### src/rtl/lm75_pkg.sv
// lm75_pkg: shared constants for the LM75 I2C responder.
//   DEV_ADDR_DFLT          default 7-bit target address
//   PTR_TEMP..PTR_TOS      pointer register codes
//   THYST_RST / TOS_RST    power-on limit values (75 C / 80 C)
//   state_t                responder FSM state encoding
package lm75_pkg;

    localparam logic [6:0]  DEV_ADDR_DFLT = 7'h48;

    localparam logic [1:0]  PTR_TEMP  = 2'd0;
    localparam logic [1:0]  PTR_CONF  = 2'd1;
    localparam logic [1:0]  PTR_THYST = 2'd2;
    localparam logic [1:0]  PTR_TOS   = 2'd3;

    localparam logic [15:0] THYST_RST = 16'h4B00;
    localparam logic [15:0] TOS_RST   = 16'h5000;

    typedef enum logic [3:0] {
        ST_IDLE,
        ST_ADDR,
        ST_ADDR_ACK,
        ST_PTR,
        ST_PTR_ACK,
        ST_WDATA,
        ST_WDATA_ACK,
        ST_RDATA,
        ST_RACK
    } state_t;

endpackage

### src/rtl/lm75_i2c_responder_line_sync.sv
// i2c_line_sync: two-flop synchronizers plus a history flop on SCL and SDA,
// producing single-cycle bus event pulses.
//   clk, rst              system clock, synchronous active-high reset
//   scl_i, sda_i          raw pad levels (asynchronous)
//   scl_rise, scl_fall    SCL edge pulses
//   start_det, stop_det   START / STOP pulses (SDA edge while SCL high)
//   sda_s                 synchronized SDA level
module i2c_line_sync (
    input  logic clk,
    input  logic rst,
    input  logic scl_i,
    input  logic sda_i,
    output logic scl_rise,
    output logic scl_fall,
    output logic start_det,
    output logic stop_det,
    output logic sda_s
);

    logic scl_meta_q, scl_meta_d, scl_sync_q, scl_sync_d, scl_hist_q, scl_hist_d;
    logic sda_meta_q, sda_meta_d, sda_sync_q, sda_sync_d, sda_hist_q, sda_hist_d;

    always_comb begin
        scl_meta_d = scl_i;
        scl_sync_d = scl_meta_q;
        scl_hist_d = scl_sync_q;
        sda_meta_d = sda_i;
        sda_sync_d = sda_meta_q;
        sda_hist_d = sda_sync_q;
    end

    // Reset to the idle-bus level so leaving reset never fakes an event.
    always_ff @(posedge clk) begin
        if (rst) begin
            scl_meta_q <= 1'b1;
            scl_sync_q <= 1'b1;
            scl_hist_q <= 1'b1;
            sda_meta_q <= 1'b1;
            sda_sync_q <= 1'b1;
            sda_hist_q <= 1'b1;
        end else begin
            scl_meta_q <= scl_meta_d;
            scl_sync_q <= scl_sync_d;
            scl_hist_q <= scl_hist_d;
            sda_meta_q <= sda_meta_d;
            sda_sync_q <= sda_sync_d;
            sda_hist_q <= sda_hist_d;
        end
    end

    assign scl_rise  =  scl_sync_q & ~scl_hist_q;
    assign scl_fall  = ~scl_sync_q &  scl_hist_q;
    // SCL must be high in both samples so an SCL edge coinciding with an
    // SDA change is not mistaken for START/STOP.
    assign start_det =  scl_sync_q &  scl_hist_q &  sda_hist_q & ~sda_sync_q;
    assign stop_det  =  scl_sync_q &  scl_hist_q & ~sda_hist_q &  sda_sync_q;
    assign sda_s     =  sda_sync_q;

endmodule

### src/rtl/lm75_i2c_responder.sv
// lm75_i2c_responder: I2C target emulating an LM75 temperature sensor.
//   DEV_ADDR      7-bit target address
//   clk, rst      system clock (>= 16x SCL), synchronous active-high reset
//   scl_i, sda_i  raw bus lines
//   temp_i        LM75-format temperature word ([6:0] ignored)
//   sda_oe        1 = pull SDA low
//   busy          high from address match until STOP/START/NACK
//   os_o          over-temperature output (only with LM75_OS_EN defined)
// Optional feature macro: LM75_OS_EN (THYST/TOS registers + comparator).
//
// state        | meaning
// ST_IDLE      | not addressed, waiting for START
// ST_ADDR      | shifting in address + R/W
// ST_ADDR_ACK  | driving address ACK
// ST_PTR       | shifting in pointer byte
// ST_PTR_ACK   | driving pointer ACK
// ST_WDATA     | shifting in register write byte
// ST_WDATA_ACK | driving write-data ACK
// ST_RDATA     | shifting out register byte
// ST_RACK      | initiator ACK/NACK slot
module lm75_i2c_responder
    import lm75_pkg::*;
#(
    parameter logic [6:0] DEV_ADDR = DEV_ADDR_DFLT
) (
    input  logic        clk,
    input  logic        rst,
    input  logic        scl_i,
    input  logic        sda_i,
    input  logic [15:0] temp_i,
    output logic        sda_oe,
    output logic        busy
`ifdef LM75_OS_EN
    ,
    output logic        os_o
`endif
);

    logic scl_rise, scl_fall, start_det, stop_det, sda_s;

    i2c_line_sync u_sync (
        .clk       (clk),
        .rst       (rst),
        .scl_i     (scl_i),
        .sda_i     (sda_i),
        .scl_rise  (scl_rise),
        .scl_fall  (scl_fall),
        .start_det (start_det),
        .stop_det  (stop_det),
        .sda_s     (sda_s)
    );

    state_t     state_q, state_d;
    logic [2:0] bit_cnt_q, bit_cnt_d;
    logic [7:0] shreg_q, shreg_d;
    logic [7:0] tx_q, tx_d;
    logic       rw_q, rw_d;
    logic [1:0] ptr_q, ptr_d;
    logic       rd_idx_q, rd_idx_d;
    logic [1:0] wr_idx_q, wr_idx_d;
    logic       mack_q, mack_d;
    logic [8:0] snap_q, snap_d;     // temp_i[15:7]; low bits always read 0
    logic [7:0] conf_q, conf_d;
    logic       sda_oe_q, sda_oe_d;
    logic       busy_q, busy_d;
`ifdef LM75_OS_EN
    logic [8:0] thyst_q, thyst_d;   // limit registers keep only [15:7]
    logic [8:0] tos_q, tos_d;
    logic       flag_q, flag_d;
    logic       os_q, os_d;
`endif

    logic unused_temp_lsbs;
    assign unused_temp_lsbs = ^temp_i[6:0];

    function automatic logic [7:0] reg_byte(input logic [1:0] p, input logic idx);
        logic [7:0] b;
        b = 8'h00;
        case (p)
            PTR_TEMP:  b = idx ? {snap_q[0], 7'b0} : snap_q[8:1];
            PTR_CONF:  b = conf_q;
`ifdef LM75_OS_EN
            PTR_THYST: b = idx ? {thyst_q[0], 7'b0} : thyst_q[8:1];
            PTR_TOS:   b = idx ? {tos_q[0], 7'b0} : tos_q[8:1];
`endif
            default:   b = 8'h00;
        endcase
        return b;
    endfunction

    always_comb begin
        state_d   = state_q;
        bit_cnt_d = bit_cnt_q;
        shreg_d   = shreg_q;
        tx_d      = tx_q;
        rw_d      = rw_q;
        ptr_d     = ptr_q;
        rd_idx_d  = rd_idx_q;
        wr_idx_d  = wr_idx_q;
        mack_d    = mack_q;
        snap_d    = snap_q;
        conf_d    = conf_q;
        sda_oe_d  = sda_oe_q;
`ifdef LM75_OS_EN
        thyst_d   = thyst_q;
        tos_d     = tos_q;
`endif
        if (start_det) begin
            state_d   = ST_ADDR;
            bit_cnt_d = 3'd0;
            sda_oe_d  = 1'b0;
        end else if (stop_det) begin
            state_d  = ST_IDLE;
            sda_oe_d = 1'b0;
        end else begin
            case (state_q)
                ST_ADDR, ST_PTR, ST_WDATA: begin
                    if (scl_rise) begin
                        shreg_d   = {shreg_q[6:0], sda_s};
                        bit_cnt_d = bit_cnt_q + 3'd1;
                        if (bit_cnt_q == 3'd7) begin
                            if (state_q == ST_ADDR) begin
                                if (shreg_d[7:1] == DEV_ADDR) begin
                                    state_d = ST_ADDR_ACK;
                                    rw_d    = shreg_d[0];
                                    if (shreg_d[0]) snap_d = temp_i[15:7];
                                end else begin
                                    state_d = ST_IDLE;
                                end
                            end else if (state_q == ST_PTR) begin
                                ptr_d   = shreg_d[1:0];
                                state_d = ST_PTR_ACK;
                            end else begin
                                case (ptr_q)
                                    PTR_CONF:  if (wr_idx_q == 2'd0) conf_d = shreg_d;
`ifdef LM75_OS_EN
                                    PTR_THYST: begin
                                        if (wr_idx_q == 2'd0)      thyst_d[8:1] = shreg_d;
                                        else if (wr_idx_q == 2'd1) thyst_d[0]   = shreg_d[7];
                                    end
                                    PTR_TOS: begin
                                        if (wr_idx_q == 2'd0)      tos_d[8:1] = shreg_d;
                                        else if (wr_idx_q == 2'd1) tos_d[0]   = shreg_d[7];
                                    end
`endif
                                    default: ;
                                endcase
                                if (wr_idx_q != 2'd2) wr_idx_d = wr_idx_q + 2'd1;
                                state_d = ST_WDATA_ACK;
                            end
                        end
                    end
                end
                // ACK states: first fall drives ACK, second fall ends the slot.
                ST_ADDR_ACK, ST_PTR_ACK, ST_WDATA_ACK: begin
                    if (scl_fall) begin
                        if (!sda_oe_q) begin
                            sda_oe_d = 1'b1;
                        end else begin
                            bit_cnt_d = 3'd0;
                            sda_oe_d  = 1'b0;
                            if (state_q == ST_ADDR_ACK && rw_q) begin
                                state_d  = ST_RDATA;
                                rd_idx_d = 1'b0;
                                tx_d     = reg_byte(ptr_q, 1'b0);
                                sda_oe_d = ~tx_d[7];
                            end else if (state_q == ST_ADDR_ACK) begin
                                state_d = ST_PTR;
                            end else begin
                                if (state_q == ST_PTR_ACK) wr_idx_d = 2'd0;
                                state_d = ST_WDATA;
                            end
                        end
                    end
                end
                ST_RDATA: begin
                    if (scl_rise) begin
                        bit_cnt_d = bit_cnt_q + 3'd1;
                        if (bit_cnt_q == 3'd7) begin
                            state_d = ST_RACK;
                            mack_d  = 1'b0;
                        end
                    end else if (scl_fall) begin
                        sda_oe_d = ~tx_q[3'd7 - bit_cnt_q];
                    end
                end
                ST_RACK: begin
                    if (scl_rise) begin
                        if (sda_s) begin
                            state_d  = ST_IDLE;
                            sda_oe_d = 1'b0;
                        end else begin
                            mack_d = 1'b1;
                        end
                    end else if (scl_fall) begin
                        if (!mack_q) begin
                            sda_oe_d = 1'b0;
                        end else begin
                            // Config is one byte wide, so its index never advances.
                            rd_idx_d  = (ptr_q == PTR_CONF) ? 1'b0 : ~rd_idx_q;
                            tx_d      = reg_byte(ptr_q, rd_idx_d);
                            sda_oe_d  = ~tx_d[7];
                            bit_cnt_d = 3'd0;
                            mack_d    = 1'b0;
                            state_d   = ST_RDATA;
                        end
                    end
                end
                default: ;
            endcase
        end
        busy_d = (state_d != ST_IDLE) && (state_d != ST_ADDR);
    end

`ifdef LM75_OS_EN
    always_comb begin
        flag_d = flag_q;
        if ($signed(temp_i[15:7]) >= $signed(tos_q))
            flag_d = 1'b1;
        else if ($signed(temp_i[15:7]) < $signed(thyst_q))
            flag_d = 1'b0;
        os_d = flag_d ^ conf_q[2];
    end
`endif

    always_ff @(posedge clk) begin
        if (rst) begin
            state_q   <= ST_IDLE;
            bit_cnt_q <= 3'd0;
            shreg_q   <= 8'h00;
            tx_q      <= 8'h00;
            rw_q      <= 1'b0;
            ptr_q     <= PTR_TEMP;
            rd_idx_q  <= 1'b0;
            wr_idx_q  <= 2'd0;
            mack_q    <= 1'b0;
            snap_q    <= 9'h000;
            conf_q    <= 8'h00;
            sda_oe_q  <= 1'b0;
            busy_q    <= 1'b0;
`ifdef LM75_OS_EN
            thyst_q   <= THYST_RST[15:7];
            tos_q     <= TOS_RST[15:7];
            flag_q    <= 1'b0;
            os_q      <= 1'b0;
`endif
        end else begin
            state_q   <= state_d;
            bit_cnt_q <= bit_cnt_d;
            shreg_q   <= shreg_d;
            tx_q      <= tx_d;
            rw_q      <= rw_d;
            ptr_q     <= ptr_d;
            rd_idx_q  <= rd_idx_d;
            wr_idx_q  <= wr_idx_d;
            mack_q    <= mack_d;
            snap_q    <= snap_d;
            conf_q    <= conf_d;
            sda_oe_q  <= sda_oe_d;
            busy_q    <= busy_d;
`ifdef LM75_OS_EN
            thyst_q   <= thyst_d;
            tos_q     <= tos_d;
            flag_q    <= flag_d;
            os_q      <= os_d;
`endif
        end
    end

    assign sda_oe = sda_oe_q;
    assign busy   = busy_q;
`ifdef LM75_OS_EN
    assign os_o   = os_q;
`endif

endmodule
### config.mk
export PLATFORM = asap7
export DESIGN_NAME = lm75_i2c_responder
export DESIGN_NICKNAME = d
export VERILOG_FILES = /design/src/rtl/lm75_pkg.sv /design/src/rtl/lm75_i2c_responder_line_sync.sv /design/src/rtl/lm75_i2c_responder.sv
export SDC_FILE = /design/constraint.sdc
export NUM_CORES = 1
export LEC_CHECK = 0
export ABC_CLOCK_PERIOD_IN_PS = 260
export BUFFER_PORTS_ARGS = -buffer_cell BUFx3_ASAP7_75t_R
export CORE_AREA = 1 1 10.3 10.5
export CORNER = BC
export DETAILED_ROUTE_END_ITERATION = 10
export DIE_AREA = 0 0 11.3 11.5
export GPL_TIMING_DRIVEN = 0
export PLACE_DENSITY = 0.68
export SETUP_SLACK_MARGIN = 10.0
export SLEW_MARGIN = 15
export SYNTH_ARGS = -nofsm -noshare
export SYNTH_HDL_FRONTEND = slang
export SYNTH_SLANG_ARGS = --single-unit
### constraint.sdc
# times in ps, capacitances in fF
create_clock -name clk -period 260 [get_ports clk]
set_clock_uncertainty 15 [all_clocks]
set_input_delay 13 -clock clk [delete_from_list [all_inputs] [get_ports clk]]
set_output_delay 13 -clock clk [all_outputs]
set_load 1 [all_outputs]
# Yosys cells after proc, flatten, opt, wreduce, memory -nomap -nowiden
# Cells that the tools add are included.
# W data, S select, Z words.
[totals] reg_bits=54 output_inout_bits=2 word_cells=186
[classes] n_addsub=3 magnitude_cmp=1 n_eq_ne=35 n_mux=84 n_bitwise=19 n_reduce_logical=25
[ops] op="$mux W8" n=19
[ops] op="$mux W4" n=13
[ops] op="$pmux W8 S2" n=3
[ops] op="$ne A2 B2 Y1 const B" n=19
[ops] op="$mux W2" n=12
[ops] op="$mux W3" n=8
[ops] op="$mux W1" n=22
[ops] op="$reduce_and A7 Y1" n=3
[ops] op="$reduce_and A9 Y1" n=2
[ops] op="$eq A4 B3 Y1 const B" n=4
[ops] op="$pmux W4 S4" n=1
[ops] op="$reduce_and A8 Y1" n=2
[ops] op="$reduce_and A13 Y1" n=1
[ops] op="$not A1 Y1" n=12
[ops] op="$pmux W3 S3" n=1
[ops] op="$reduce_or A3 Y1" n=3
[ops] op="$eq A4 B2 Y1 const B" n=2
[ops] op="$and A1 B1 Y1" n=7
[ops] op="$eq A7 B7 Y1 const B" n=1
[ops] op="$ne A3 B3 Y1 const B" n=2
[ops] op="$reduce_and A6 Y1" n=1
[ops] op="$reduce_bool A2 Y1" n=3
[ops] op="$reduce_bool A3 Y1" n=2
[ops] op="$eq A4 B1 Y1 const B" n=1
[ops] op="20 further kinds" n=23

# Depth between registers and ports, before layout
# Gate-level depths: netlist of run 1.
[depth] ltp_word=15 mapped_depth=9 mapped_depth_nobuf=6

# Modules after synthesis
# Synthesis of run 1 repeated with hierarchy kept, for this count alone.
[unflattened] hier_cells=340 hier_area_um2=42.297
[by_module_without_submodules] mod="lm75_i2c_responder" n_inst=1 cells_per_inst=319 area_per_inst_um2=39.337 seq_area_each_um2=13.997
[by_module_without_submodules] mod="i2c_line_sync" n_inst=1 cells_per_inst=21 area_per_inst_um2=2.960 seq_area_each_um2=1.750

# Least setup slack after synthesis of run 1
# Ideal clock, no wire load.
[synth_path] path_type="reg-to-reg" start="reg u_sync.scl_hist_q" end="reg wr_idx_q[1]" setup_time_ps=14.4 arrival_time_ps=206.6 t_required_ps=230.6 path_slack_ps=24.0 stages_incl_launch_ff=8 path_buffers=1 period_less_slack_ps=236.0 path_cell_list="DFFHQNx1 BUFx6f INVx5 OR5x1 OA211x2 OR4x1 OR4x1 AOI21x1"
[synth_between] elab_chain_len=5
[synth_rtl] element="start, declared" line="lm75_i2c_responder_line_sync.sv:20" text="logic scl_meta_q, scl_meta_d, scl_sync_q, scl_sync_d, scl_hist_q, scl_hist_d;"
[synth_rtl] element="start signal, assigned" line="lm75_i2c_responder_line_sync.sv:44" text="scl_hist_q <= scl_hist_d;"
[synth_rtl] element="$and A1 B1 Y1" line="lm75_i2c_responder_line_sync.sv:55, lm75_i2c_responder_line_sync.sv:56"
[synth_rtl] element="$and A1 B1 Y1 (on tied branches) (2 in a row)" line="lm75_i2c_responder_line_sync.sv:55, lm75_i2c_responder_line_sync.sv:56"
[synth_rtl] element="$not A1 Y1 (no line)"
[synth_rtl] element="$reduce_and A13 Y1 (no line) (*)"
[synth_rtl] element="end signal, assigned" line="lm75_i2c_responder.sv:255" text="wr_idx_q <= wr_idx_d;"
[synth_rtl] element="end, declared" line="lm75_i2c_responder.sv:60" text="logic [1:0] wr_idx_q, wr_idx_d;"
# Every way passes the cells marked *; elsewhere a longest branch is shown, timed or not.
# A chain may end at the register's enable or synchronous reset.

# Final worst setup path of run 1
[layout_path] start="reg u_sync.scl_sync_q (netlist: u_sync.scl_hist_d)" end="reg tx_q[6]"
[layout_between] elab_chain_len=5
[layout_rtl] element="start, declared" line="lm75_i2c_responder_line_sync.sv:20"
[layout_rtl] element="start signal, assigned" line="lm75_i2c_responder_line_sync.sv:43" text="scl_sync_q <= scl_sync_d;"
[layout_rtl] element="$and A1 B1 Y1" line="lm75_i2c_responder_line_sync.sv:55, lm75_i2c_responder_line_sync.sv:56"
[layout_rtl] element="$and A1 B1 Y1 (on tied branches) (2 in a row)" line="lm75_i2c_responder_line_sync.sv:55, lm75_i2c_responder_line_sync.sv:56"
[layout_rtl] element="$not A1 Y1 (no line)"
[layout_rtl] element="$reduce_and A9 Y1 (no line) (*)"
[layout_rtl] element="end signal, assigned" line="lm75_i2c_responder.sv:251" text="tx_q <= tx_d;"
[layout_rtl] element="end, declared" line="lm75_i2c_responder.sv:56" text="logic [7:0] tx_q, tx_d;"
# Marks and branches as above.

==> results.py, run 1 <==
metrics = {
    "run_status": {
        "run_status": "complete, no violations",
    },
    "pwr": {
        "p_sw_w": 0.000141,
        "leakage_nw": 33.6,
        "comb_power_share_pct": 12.0,
        "clock_power_share_pct": 28.7,
        "seqPwrFrac_pct": 59.3,
        "p_sw_share_pct": 26.2,
        "p_int_w": 0.000397,
        "ir_drop_mv": 3.93,
        "power.density_nw_per_um2": 11100,
    },
    "final_layout": {
        "antenna_cells": 0,
        "layout.nets": 414,
        "post-route-util_pct": 57.4,
        "seq_area_um2": 15.8,
        "synthToLayoutAreaGrowth_pct": 16.7,
        "fillers": 493,
        "multi_input_area_um2": 22.7,
        "drive_gt1_share_pct": 42.0,
    },
    "yosys": {
        "postSynthCellCount": 334,
        "seq_area_frac_synth_pct": 37.8,
        "syn_area_um2": 41.7,
        "synth_fp_nets": 354,
        "yosys_register_bits": 54,
        "yosysTopAreaCell": "DFFHQNx1",
        "ys_warn_count": 1,
        "synthTopCellsByArea": "DFFHQNx1 38%, OA211x2 15%, NAND2x1 12%",
        "synth_top_area_share_pct": 37.8,
        "ys_types": 33,
        "syn_area_per_cell_um2": 0.125,
    },
    "timing": {
        "slew_viol_final": 0,
        "setup_tns_ps": 0,
        "finalHoldViolCount": 0,
        "hold_ws_ps": 4.92,
        "fin_crit_sh_pct": 94.5,
        "fmax_ghz": 4.07,
        "rsz0062_at_grt": "yes",
        "report.final.setup_viol": 0,
        "worst_pin_slew_ps": 54.8,
        "slew_headroom_pct": 82.9,
        "period_needed_ps": 246,
    },
    "global_routing": {
        "first_global_vias": 2920,
        "grt_pass1_wl_mm": 1.32,
        "overflow": 0,
        "grt_start_max_net_pins": 20,
        "grtUsageTotal_pct": 7.89,
    },
    "drt": {
        "vias": 3198,
        "wl_m4_um": 67,
        "wirelength_m2_um": 333,
        "drc": 0,
        "wl_m3_um": 399,
        "post_drt_wl_per_cell_um": 1.77,
        "dr.pass1.iters": 4,
        "vias_per_cell": 6.91,
        "drt_wl_total_um": 821,
        "drtIter0Drc": 59,
        "antenna_left": 0,
    },
    "setup_path": {
        "r2r_start": "u_sync.scl_hist_d",
        "worstPathArrival_ps": 266,
        "cp.required_ps": 281,
        "crit_chain": "BUFx3 > INVx1 > OR3x1 > OR2x2 > AO21x1 > BUFx3 > BUFx3 > NAND2x1 > OA211x2",
        "crit_type": "flip-flop to flip-flop",
        "cp-end-kind": "flip-flop",
        "startpoint": "u_sync.scl_hist_d",
        "cpPeakStageDelay_ps": 41,
        "ff2ff_path_depth": 9,
        "r2r_end": "tx_q[6]",
        "crit_path_end": "tx_q[6]",
        "slowest_stage": "DFFHQNx1",
        "path_common_cell": "BUFx3",
        "setup.worst_path.start_class": "flip-flop",
        "cp_max_fo": 10,
        "r2r_slack_ps": 14,
    },
    "floorplanning": {
        "die_y_um": 11.5,
        "row_count": 34,
        "ios": 22,
        "core_um2": 84.8,
        "initial_core_util_pct": 49.2,
        "die-width_um": 11.3,
        "die-area_um2": 130,
    },
    "placement": {
        "place.gp.congestion": 0.614,
        "io_buffers": 13,
        "place.detailed.hpwl_um": 586,
    },
    "run": {
        "drv_cap": 0,
    },
    "clock_network": {
        "cts_tree": "done",
        "clk_pin_slew_ps": 38,
        "clock-sinks": 54,
        "clockBufferDepth": 2,
        "insertion_delay_ps": 44,
        "cts_root_buf": "BUFx2",
        "cts_buffers": 5,
        "htreeDepth": 2,
    },
    "min_path": {
        "hold_class": "primary input to flip-flop",
    },
}
-- cell type report --
type / instances / share of cell area [%]
buffer: 19 / 3.24
clock buffer: 7 / 1.23
tap: 68 / 4.08
inverter: 40 / 3.72
multi-input combinational: 220 / 46.6
clock inverter: 1 / 0.210
timing repair buffer: 54 / 8.57
sequential: 54 / 32.4
-- through the flow --
stage	instances	instance area, µm²	setup WS (ps)	power, W
5_1_grt	463	48.7	9.11	0.000550
3_3_place_gp	415	44.8	7.48	0.000385
2_1_floorplan	334	41.7	24.0	0.000373
3_5_place_dp	415	44.8	8.30	0.000385
6_report	463	48.7	14.2	0.000539
4_1_cts	463	48.5	7.94	0.000538
-- state kept, by name (all words and copies together), names as in the netlist --
name and count:
snap_q 9, conf_q 8, tx_q 8, shreg_q 7, state_q 4, bit_cnt_q 3
ptr_q 2, wr_idx_q 2, busy 1, mack_q 1, rd_idx_q 1, rw_q 1
sda_oe 1, u_sync.scl_hist_d 1, u_sync.scl_hist_q 1, u_sync.scl_meta_q 1, u_sync.sda_hist_q 1, u_sync.sda_meta_q 1
u_sync.sda_s 1
-- worst max-delay path: cells and delay by family, from the launching register on --
| family | cells | cell delay, ps |
|---|---|---|
| simple gates | 3 | 61 |
| compound gates | 2 | 35 |
| buf+inv | 4 | 80 |
| flops | 1 | 41 |
-- power by group through the flow --
stage                     logic [W]  registers (W)  clock network [W]
after detailed placement  0.0000537       0.000331                  0
after floorplan           0.0000423       0.000331                  0
after global routing      0.0000670       0.000320           0.000163
after CTS                 0.0000634       0.000319           0.000156
final                     0.0000648       0.000319           0.000155
after global placement    0.0000536       0.000331                  0
-- cells by family after synthesis --
kind of cell	after synthesis	share of synthesized area, %
XOR/XNOR	1	0.385
flip-flops	54	37.8
buffers and inverters	60	8.15
AO/OA/AOI/OAI	93	25.8
AND/OR/NAND/NOR	126	27.9
-- synth_stat cells --
cell type and instances:
AO221x1 1, NAND3x1 1, OR3x4 1, BUFx2 15, AOI21x1 8, OAI21x1 2, DFFHQNx1 54, NOR3x1 2
OA21x2 6, OR4x1 7, INVx1 39, AND2x2 10, BUFx6f 1, AND5x1 1, AND3x1 6, OR5x1 3
OAI22x1 2, NAND2x1 57, OR2x2 6, AO21x1 14, NOR2x1 8, AND4x2 1, OR4x2 1, INVx5 1
OR3x1 17, AO32x1 2, OA31x2 1, AOI211x1 3, OA211x2 53, BUFx3 4, OA22x2 1, XOR2x2 1
AND4x1 5
-- layout by cell type (no fill, tap or decap), types with 2 or more instances in the layout --
| cell | n |
|---|---|
| AND2x2 | 10 |
| AND3x1 | 6 |
| AND4x1 | 5 |
| AO21x1 | 14 |
| AO32x1 | 2 |
| AOI211x1 | 3 |
| AOI21x1 | 8 |
| BUFx2 | 55 |
| BUFx3 | 21 |
| BUFx4f | 3 |
| DFFHQNx1 | 53 |
| INVx1 | 39 |
| INVx5 | 2 |
| NAND2x1 | 56 |
| NOR2x1 | 7 |
| NOR3x1 | 2 |
| OA211x2 | 53 |
| OA21x2 | 6 |
| OAI21x1 | 2 |
| OAI22x1 | 2 |
| OR2x2 | 6 |
| OR3x1 | 17 |
| OR4x1 | 7 |
| OR5x1 | 3 |
-- what timing repair did --
action	CTS	global route
setup buffers	3	0
endpoints found under the hold margin	20	0
pin swaps	1	0
setup endpoints to repair	3	8
resized for setup	0	6
hold buffers	38	0
-- per-layer routing --
layer	vias to the layer above	global-route usage (%)	part of all wire (%)
M6	0	0	0
M1	1287	-	-
M3	159	15.6	49
M7	-	0	0
M2	1732	19.0	41
M5	0	2.03	2.4
M4	20	1.89	8.2
-- worst min path at each step --
stage | end | slack [ps] | depth (start not counted) | start
2_1_floorplan | u_sync.scl_meta_q | 3 | 1 | scl_i
3_3_place_gp | u_sync.scl_meta_q | 13 | 2 | scl_i
3_5_place_dp | u_sync.sda_meta_q | 13 | 2 | sda_i
4_1_cts | bit_cnt_q[2] | 5 | 5 | rst
5_1_grt | snap_q[7] | 5 | 5 | temp_i[14]
6_report | bit_cnt_q[1] | 5 | 5 | rst
No activity file was read; power rests on OpenSTA's default activity.
==> run 2, diff against run 1 <==
Settings changed: CORE_AREA 1 1 10.3 10.5 to 1 1 10.8 11, DIE_AREA 0 0 11.3 11.5 to 0 0 11.8 12, PLACE_DENSITY 0.68 to 0.63.
==> results.py, run 2 (synthesized netlist as in run 1, its figures left out) <==
metrics = {
    "run_status": {
        "run_status": "complete, no violations",
    },
    "final_layout": {
        "synthToLayoutAreaGrowth_pct": 17.2,
        "fillers": 539,
        "post-route-util_pct": 51.4,
        "top_register": "snap_q",
        "reg.largest.list": "snap_q x9, conf_q x8, tx_q x8",
        "drive_gt1_share_pct": 41.9,
        "final_cell_mix": "56 x BUFx2, 56 x NAND2x1, 53 x OA211x2, 53 x DFFHQNx1, 39 x INVx1",
        "seq_area_um2": 15.8,
        "layout.nets": 413,
        "multi_input_area_um2": 22.7,
        "antenna_cells": 0,
        "largest_reg_flops": 9,
    },
    "floorplanning": {
        "die-width_um": 11.8,
        "initial_core_util_pct": 43.9,
        "die_y_um": 12,
        "row_count": 36,
        "core_um2": 95.0,
        "ios": 22,
        "die-area_um2": 142,
    },
    "setup_path": {
        "cp.required_ps": 282,
        "critical_path.top_delay_family": "simple AND/OR/NAND/NOR gates",
        "cp_max_fo": 8,
        "crit_type": "flip-flop to flip-flop",
        "path_common_cell": "OR4x1",
        "path_buf_inv": 2,
        "slowest_stage": "DFFHQNx1",
        "crit_chain": "BUFx6f > INVx5 > OR5x1 > OA211x2 > OR4x1 > OR4x1 > AOI21x1",
        "setup.worst_path.start_class": "flip-flop",
        "cpPeakStageDelay_ps": 44,
        "cp-end-kind": "flip-flop",
        "worstPathArrival_ps": 267,
    },
    "pwr": {
        "clock_power_share_pct": 28.0,
        "p_sw_w": 0.000144,
        "leakage_nw": 33.2,
        "p_int_w": 0.000393,
        "p_sw_share_pct": 26.8,
        "ir_drop_mv": 3.75,
        "seqPwrFrac_pct": 59.4,
        "comb_power_share_pct": 12.6,
        "power.density_nw_per_um2": 11000,
    },
    "drt": {
        "wl_m4_um": 57,
        "vias": 3180,
        "post_drt_wl_per_cell_um": 1.80,
        "dr.pass1.iters": 4,
        "drc": 0,
        "highest_layer": "M5",
        "antenna_left": 0,
        "drtIter0Drc": 69,
        "vias_per_cell": 6.82,
        "wl_m3_um": 406,
        "drt_wl_total_um": 841,
        "wirelength_m2_um": 361,
    },
    "timing": {
        "period_needed_ps": 246,
        "fmax_ghz": 4.07,
        "setup_tns_ps": 0,
        "fin_crit_sh_pct": 94.5,
        "worst_pin_slew_ps": 52.6,
        "report.final.setup_viol": 0,
        "finalHoldViolCount": 0,
        "slew_headroom_pct": 83.6,
        "slew_viol_final": 0,
        "rsz0062_at_grt": "yes",
    },
    "clock_network": {
        "cts_root_buf": "BUFx2",
        "clockBufferDepth": 2,
        "clock-sinks": 54,
        "cts_tree": "done",
        "cts_buffers": 5,
        "htreeDepth": 2,
        "insertion_delay_ps": 44,
        "clk_pin_slew_ps": 38,
    },
    "placement": {
        "io_buffers": 13,
        "place.detailed.hpwl_um": 605,
        "place.gp.congestion": 0.597,
    },
    "global_routing": {
        "first_global_vias": 2953,
        "grt_pass1_wl_mm": 1.39,
        "grt_start_max_net_pins": 20,
        "grtUsageTotal_pct": 7.42,
        "overflow": 0,
    },
    "run": {
        "drv_cap": 0,
    },
    "min_path": {
        "hold_class": "primary input to flip-flop",
    },
}
==> run 2: what timing repair did <==
action,4_1_cts,5_1_grt
gates resized for setup,1,4
setup endpoints to repair,3,3
pin swaps,1,2
hold buffers,38,0
setup buffers,0,2
endpoints found under the hold margin,20,0
==> run 2: worst register-to-register path: cells and delay by family (launching register included) <==
kind / cells / stage delay [ps]
buffers and inverters: 2 / 25
AND/OR/NAND/NOR: 3 / 109
flip-flops: 1 / 44
AO/OA/AOI/OAI: 2 / 45
==> run 2: layout make-up <==
type | instances | share of cell area, %
Clock inverter | 2 | 0.806
Multi-Input combinational cell | 220 | 46.4
Buffer | 19 | 3.19
Sequential cell | 54 | 32.3
Inverter | 40 | 3.70
Clock buffer | 6 | 0.985
Tap cell | 72 | 4.30
Timing Repair Buffer | 53 | 8.36
==> run 2: final timing paths <==
check | start | endpoint | slack, ps | cells past startpoint
max | u_sync.scl_hist_q | wr_idx_q[1] | 14 | 7
min | rst | bit_cnt_q[1] | 5 | 5
max reg2reg | u_sync.scl_hist_q | wr_idx_q[1] | 14 | 7
min reg2reg | u_sync.scl_meta_q | u_sync.scl_hist_d | 18 | 1
==> run 2: stage by stage <==
step           hold WS, ps  setup slack, ps  area, µm²  power, W  instances
6_report              5.40             14.2       48.8  0.000538        466
5_1_grt               3.62             9.83       48.8  0.000551        466
4_1_cts               4.13             9.90       48.5  0.000540        464
3_5_place_dp          13.4             7.27       44.9  0.000385        419
3_3_place_gp          13.3             7.06       44.9  0.000385        419
2_1_floorplan         2.55             24.0       41.7  0.000373        334
==> run 2: routing by layer <==
layer / up-vias / GRT usage, %
M3: 164 / 14.7
M1: 1285 / -
M5: 0 / 1.54
M6: 0 / 0
M7: - / 0
M4: 26 / 1.54
M2: 1705 / 18.2
==> run 2: power by group through the flow <==
stage	clock, W	combinational [W]	sequential (W)
2_1_floorplan	0	0.0000423	0.000331
6_report	0.000151	0.0000675	0.000319
5_1_grt	0.000160	0.0000704	0.000320
4_1_cts	0.000154	0.0000664	0.000319
3_5_place_dp	0	0.0000538	0.000331
3_3_place_gp	0	0.0000537	0.000331
==> run 3, diff against run 2 <==
Settings changed: REMOVE_ABC_BUFFERS set to 1.
==> results.py, run 3 (synthesized netlist as in run 1, its figures left out) <==
metrics = {
    "global_routing": {
        "first_global_vias": 2948,
        "grt_start_max_net_pins": 41,
        "overflow": 0,
        "grt_pass1_wl_mm": 1.36,
        "grtUsageTotal_pct": 7.27,
    },
    "floorplanning": {
        "row_count": 36,
        "ios": 22,
        "die_y_um": 12,
        "die-width_um": 11.8,
        "core_um2": 95.0,
        "initial_core_util_pct": 43.9,
        "die-area_um2": 142,
    },
    "placement": {
        "io_buffers": 14,
        "place.gp.congestion": 0.585,
        "place.detailed.hpwl_um": 546,
        "placed_area_um2": 43.4,
    },
    "timing": {
        "hold_ws_ps": 4.43,
        "slew_viol_final": 0,
        "fin_crit_sh_pct": 94.1,
        "fmax_ghz": 4.09,
        "finalHoldViolCount": 0,
        "rsz0062_at_grt": "no",
        "report.final.setup_viol": 0,
        "worst_pin_slew_ps": 176,
        "period_needed_ps": 245,
        "slew_headroom_pct": 45.1,
    },
    "pwr": {
        "power.density_nw_per_um2": 11300,
        "leakage_nw": 34.2,
        "p_sw_w": 0.000145,
        "comb_power_share_pct": 11.0,
        "clock_power_share_pct": 30.6,
        "power_w": 0.000554,
        "seqPwrFrac_pct": 58.4,
        "p_sw_share_pct": 26.1,
        "p_int_w": 0.000409,
        "ir_drop_mv": 3.52,
    },
    "final_layout": {
        "drive_gt1_share_pct": 43.8,
        "final_cell_mix": "57 x NAND2x1, 53 x OA211x2, 51 x BUFx2",
        "antenna_cells": 0,
        "reg.largest.list": "snap_q x9, conf_q x8, tx_q x8",
        "synthToLayoutAreaGrowth_pct": 17.5,
        "seq_area_um2": 15.8,
        "top_register": "snap_q",
        "layout.nets": 414,
        "multi_input_area_um2": 22.6,
        "final_area_um2": 49.0,
        "final_common_cell": "NAND2x1",
        "largest_reg_flops": 9,
        "fillers": 529,
    },
    "setup_path": {
        "r2r_start": "state_q[0]",
        "r2r_slack_ps": 15,
        "setup.worst_path.start_class": "flip-flop",
        "cp_max_fo": 14,
        "worstPathArrival_ps": 264,
        "cp-end-kind": "flip-flop",
        "r2r_end": "tx_q[3]",
        "ff2ff_path_depth": 7,
        "cp.required_ps": 280,
        "crit_type": "flip-flop to flip-flop",
    },
    "min_path": {
        "hold_end": "snap_q[2]",
        "hold_class": "primary input to flip-flop",
        "hp-start": "temp_i[9]",
        "min_path_cells": 5,
    },
    "drt": {
        "vias_per_cell": 6.71,
        "drt_wl_total_um": 831,
        "antenna_left": 0,
        "drtIter0Drc": 77,
        "post_drt_wl_per_cell_um": 1.78,
        "dr.pass1.iters": 4,
        "drc": 0,
        "vias": 3133,
    },
    "run": {
        "drv_cap": 0,
    },
    "clock_network": {
        "insertion_delay_ps": 45,
        "cts_buffers": 5,
        "cts_root_buf": "BUFx2",
        "clockBufferDepth": 2,
        "clock-sinks": 54,
        "clk_pin_slew_ps": 40,
        "htreeDepth": 2,
        "cts_tree": "done",
    },
    "run_status": {
        "run_status": "complete, no violations",
    },
}
-- run 3: cell count changes in the layout (fill, tap and decap cells not counted), moves of 2 or more --
cell | previous run | this run
BUFx2 | 56 | 51
BUFx3 | 19 | 25
BUFx4f | 2 | 0
DFFHQNx1 | 53 | 47
DFFHQNx2 | 1 | 7
-- run 3: layout make-up --
cell class | count | area share (%)
multi-input combinational | 220 | 46.1
sequential | 54 | 32.4
timing repair buffer | 73 | 11.9
tap | 72 | 4.29
inverter | 40 | 3.69
clock buffer | 6 | 1.22
clock inverter | 2 | 0.387
-- run 3: how the worst max path moves through the flow --
stage,from,end,slack [ps],cells past startpoint
detailed placement,state_q[1],rd_idx_q,-24,6
global route,state_q[0],tx_q[3],10,7
floorplan,state_q[1],rd_idx_q,-0.9,6
global placement,state_q[1],rd_idx_q,-24,6
CTS,state_q[0],rd_idx_q,3,6
finish,state_q[0],tx_q[3],15,7
-- run 3: power groups by stage --
stage / Combinational [W] / Sequential (W) / Clock, W
finish: 0.0000609 / 0.000323 / 0.000169
floorplan: 0.0000333 / 0.000335 / 0
global route: 0.0000634 / 0.000324 / 0.000179
CTS: 0.0000589 / 0.000323 / 0.000172
global placement: 0.0000448 / 0.000336 / 0
detailed placement: 0.0000450 / 0.000336 / 0
-- run 3: critical path, stage by stage (launching register included) --
cell	delay [ps]
DFFHQNx2	57
INVx1	21
OR3x2	43
OR2x2	22
AO21x2	21
BUFx6f	18
NAND2x1	9
OA211x2	20
-- run 3: per-stage QoR --
stage | util (%) | TNS, ps | instances | setup slack [ps]
floorplan | - | -0.905 | 314 | -0.905
global placement | 45.7 | -478 | 400 | -24.3
detailed placement | 45.7 | -493 | 400 | -23.8
CTS | 50.7 | 0 | 459 | 2.66
global route | 51.5 | 0 | 467 | 10.0
finish | 51.5 | 0 | 467 | 15.2
-- run 3: timing repair --
action | 4_1_cts | 5_1_grt
endpoints found under the setup margin | 29 | 18
pin swaps | 1 | 2
setup buffers | 5 | 8
hold buffers | 46 | 0
resized for setup | 7 | 3
endpoints found under the hold margin | 21 | 0
-- run 3: per-layer routing --
metal / wire length (µm) / up-vias / GRT usage, % / part of all wire (%)
M7: 0 / - / 0 / 0
M6: 0 / 0 / 0 / 0
M5: 19 / 0 / 1.54 / 2.3
M4: 66 / 20 / 1.92 / 7.9
M3: 404 / 163 / 14.2 / 49
M2: 341 / 1663 / 17.8 / 41
M1: - / 1287 / - / -
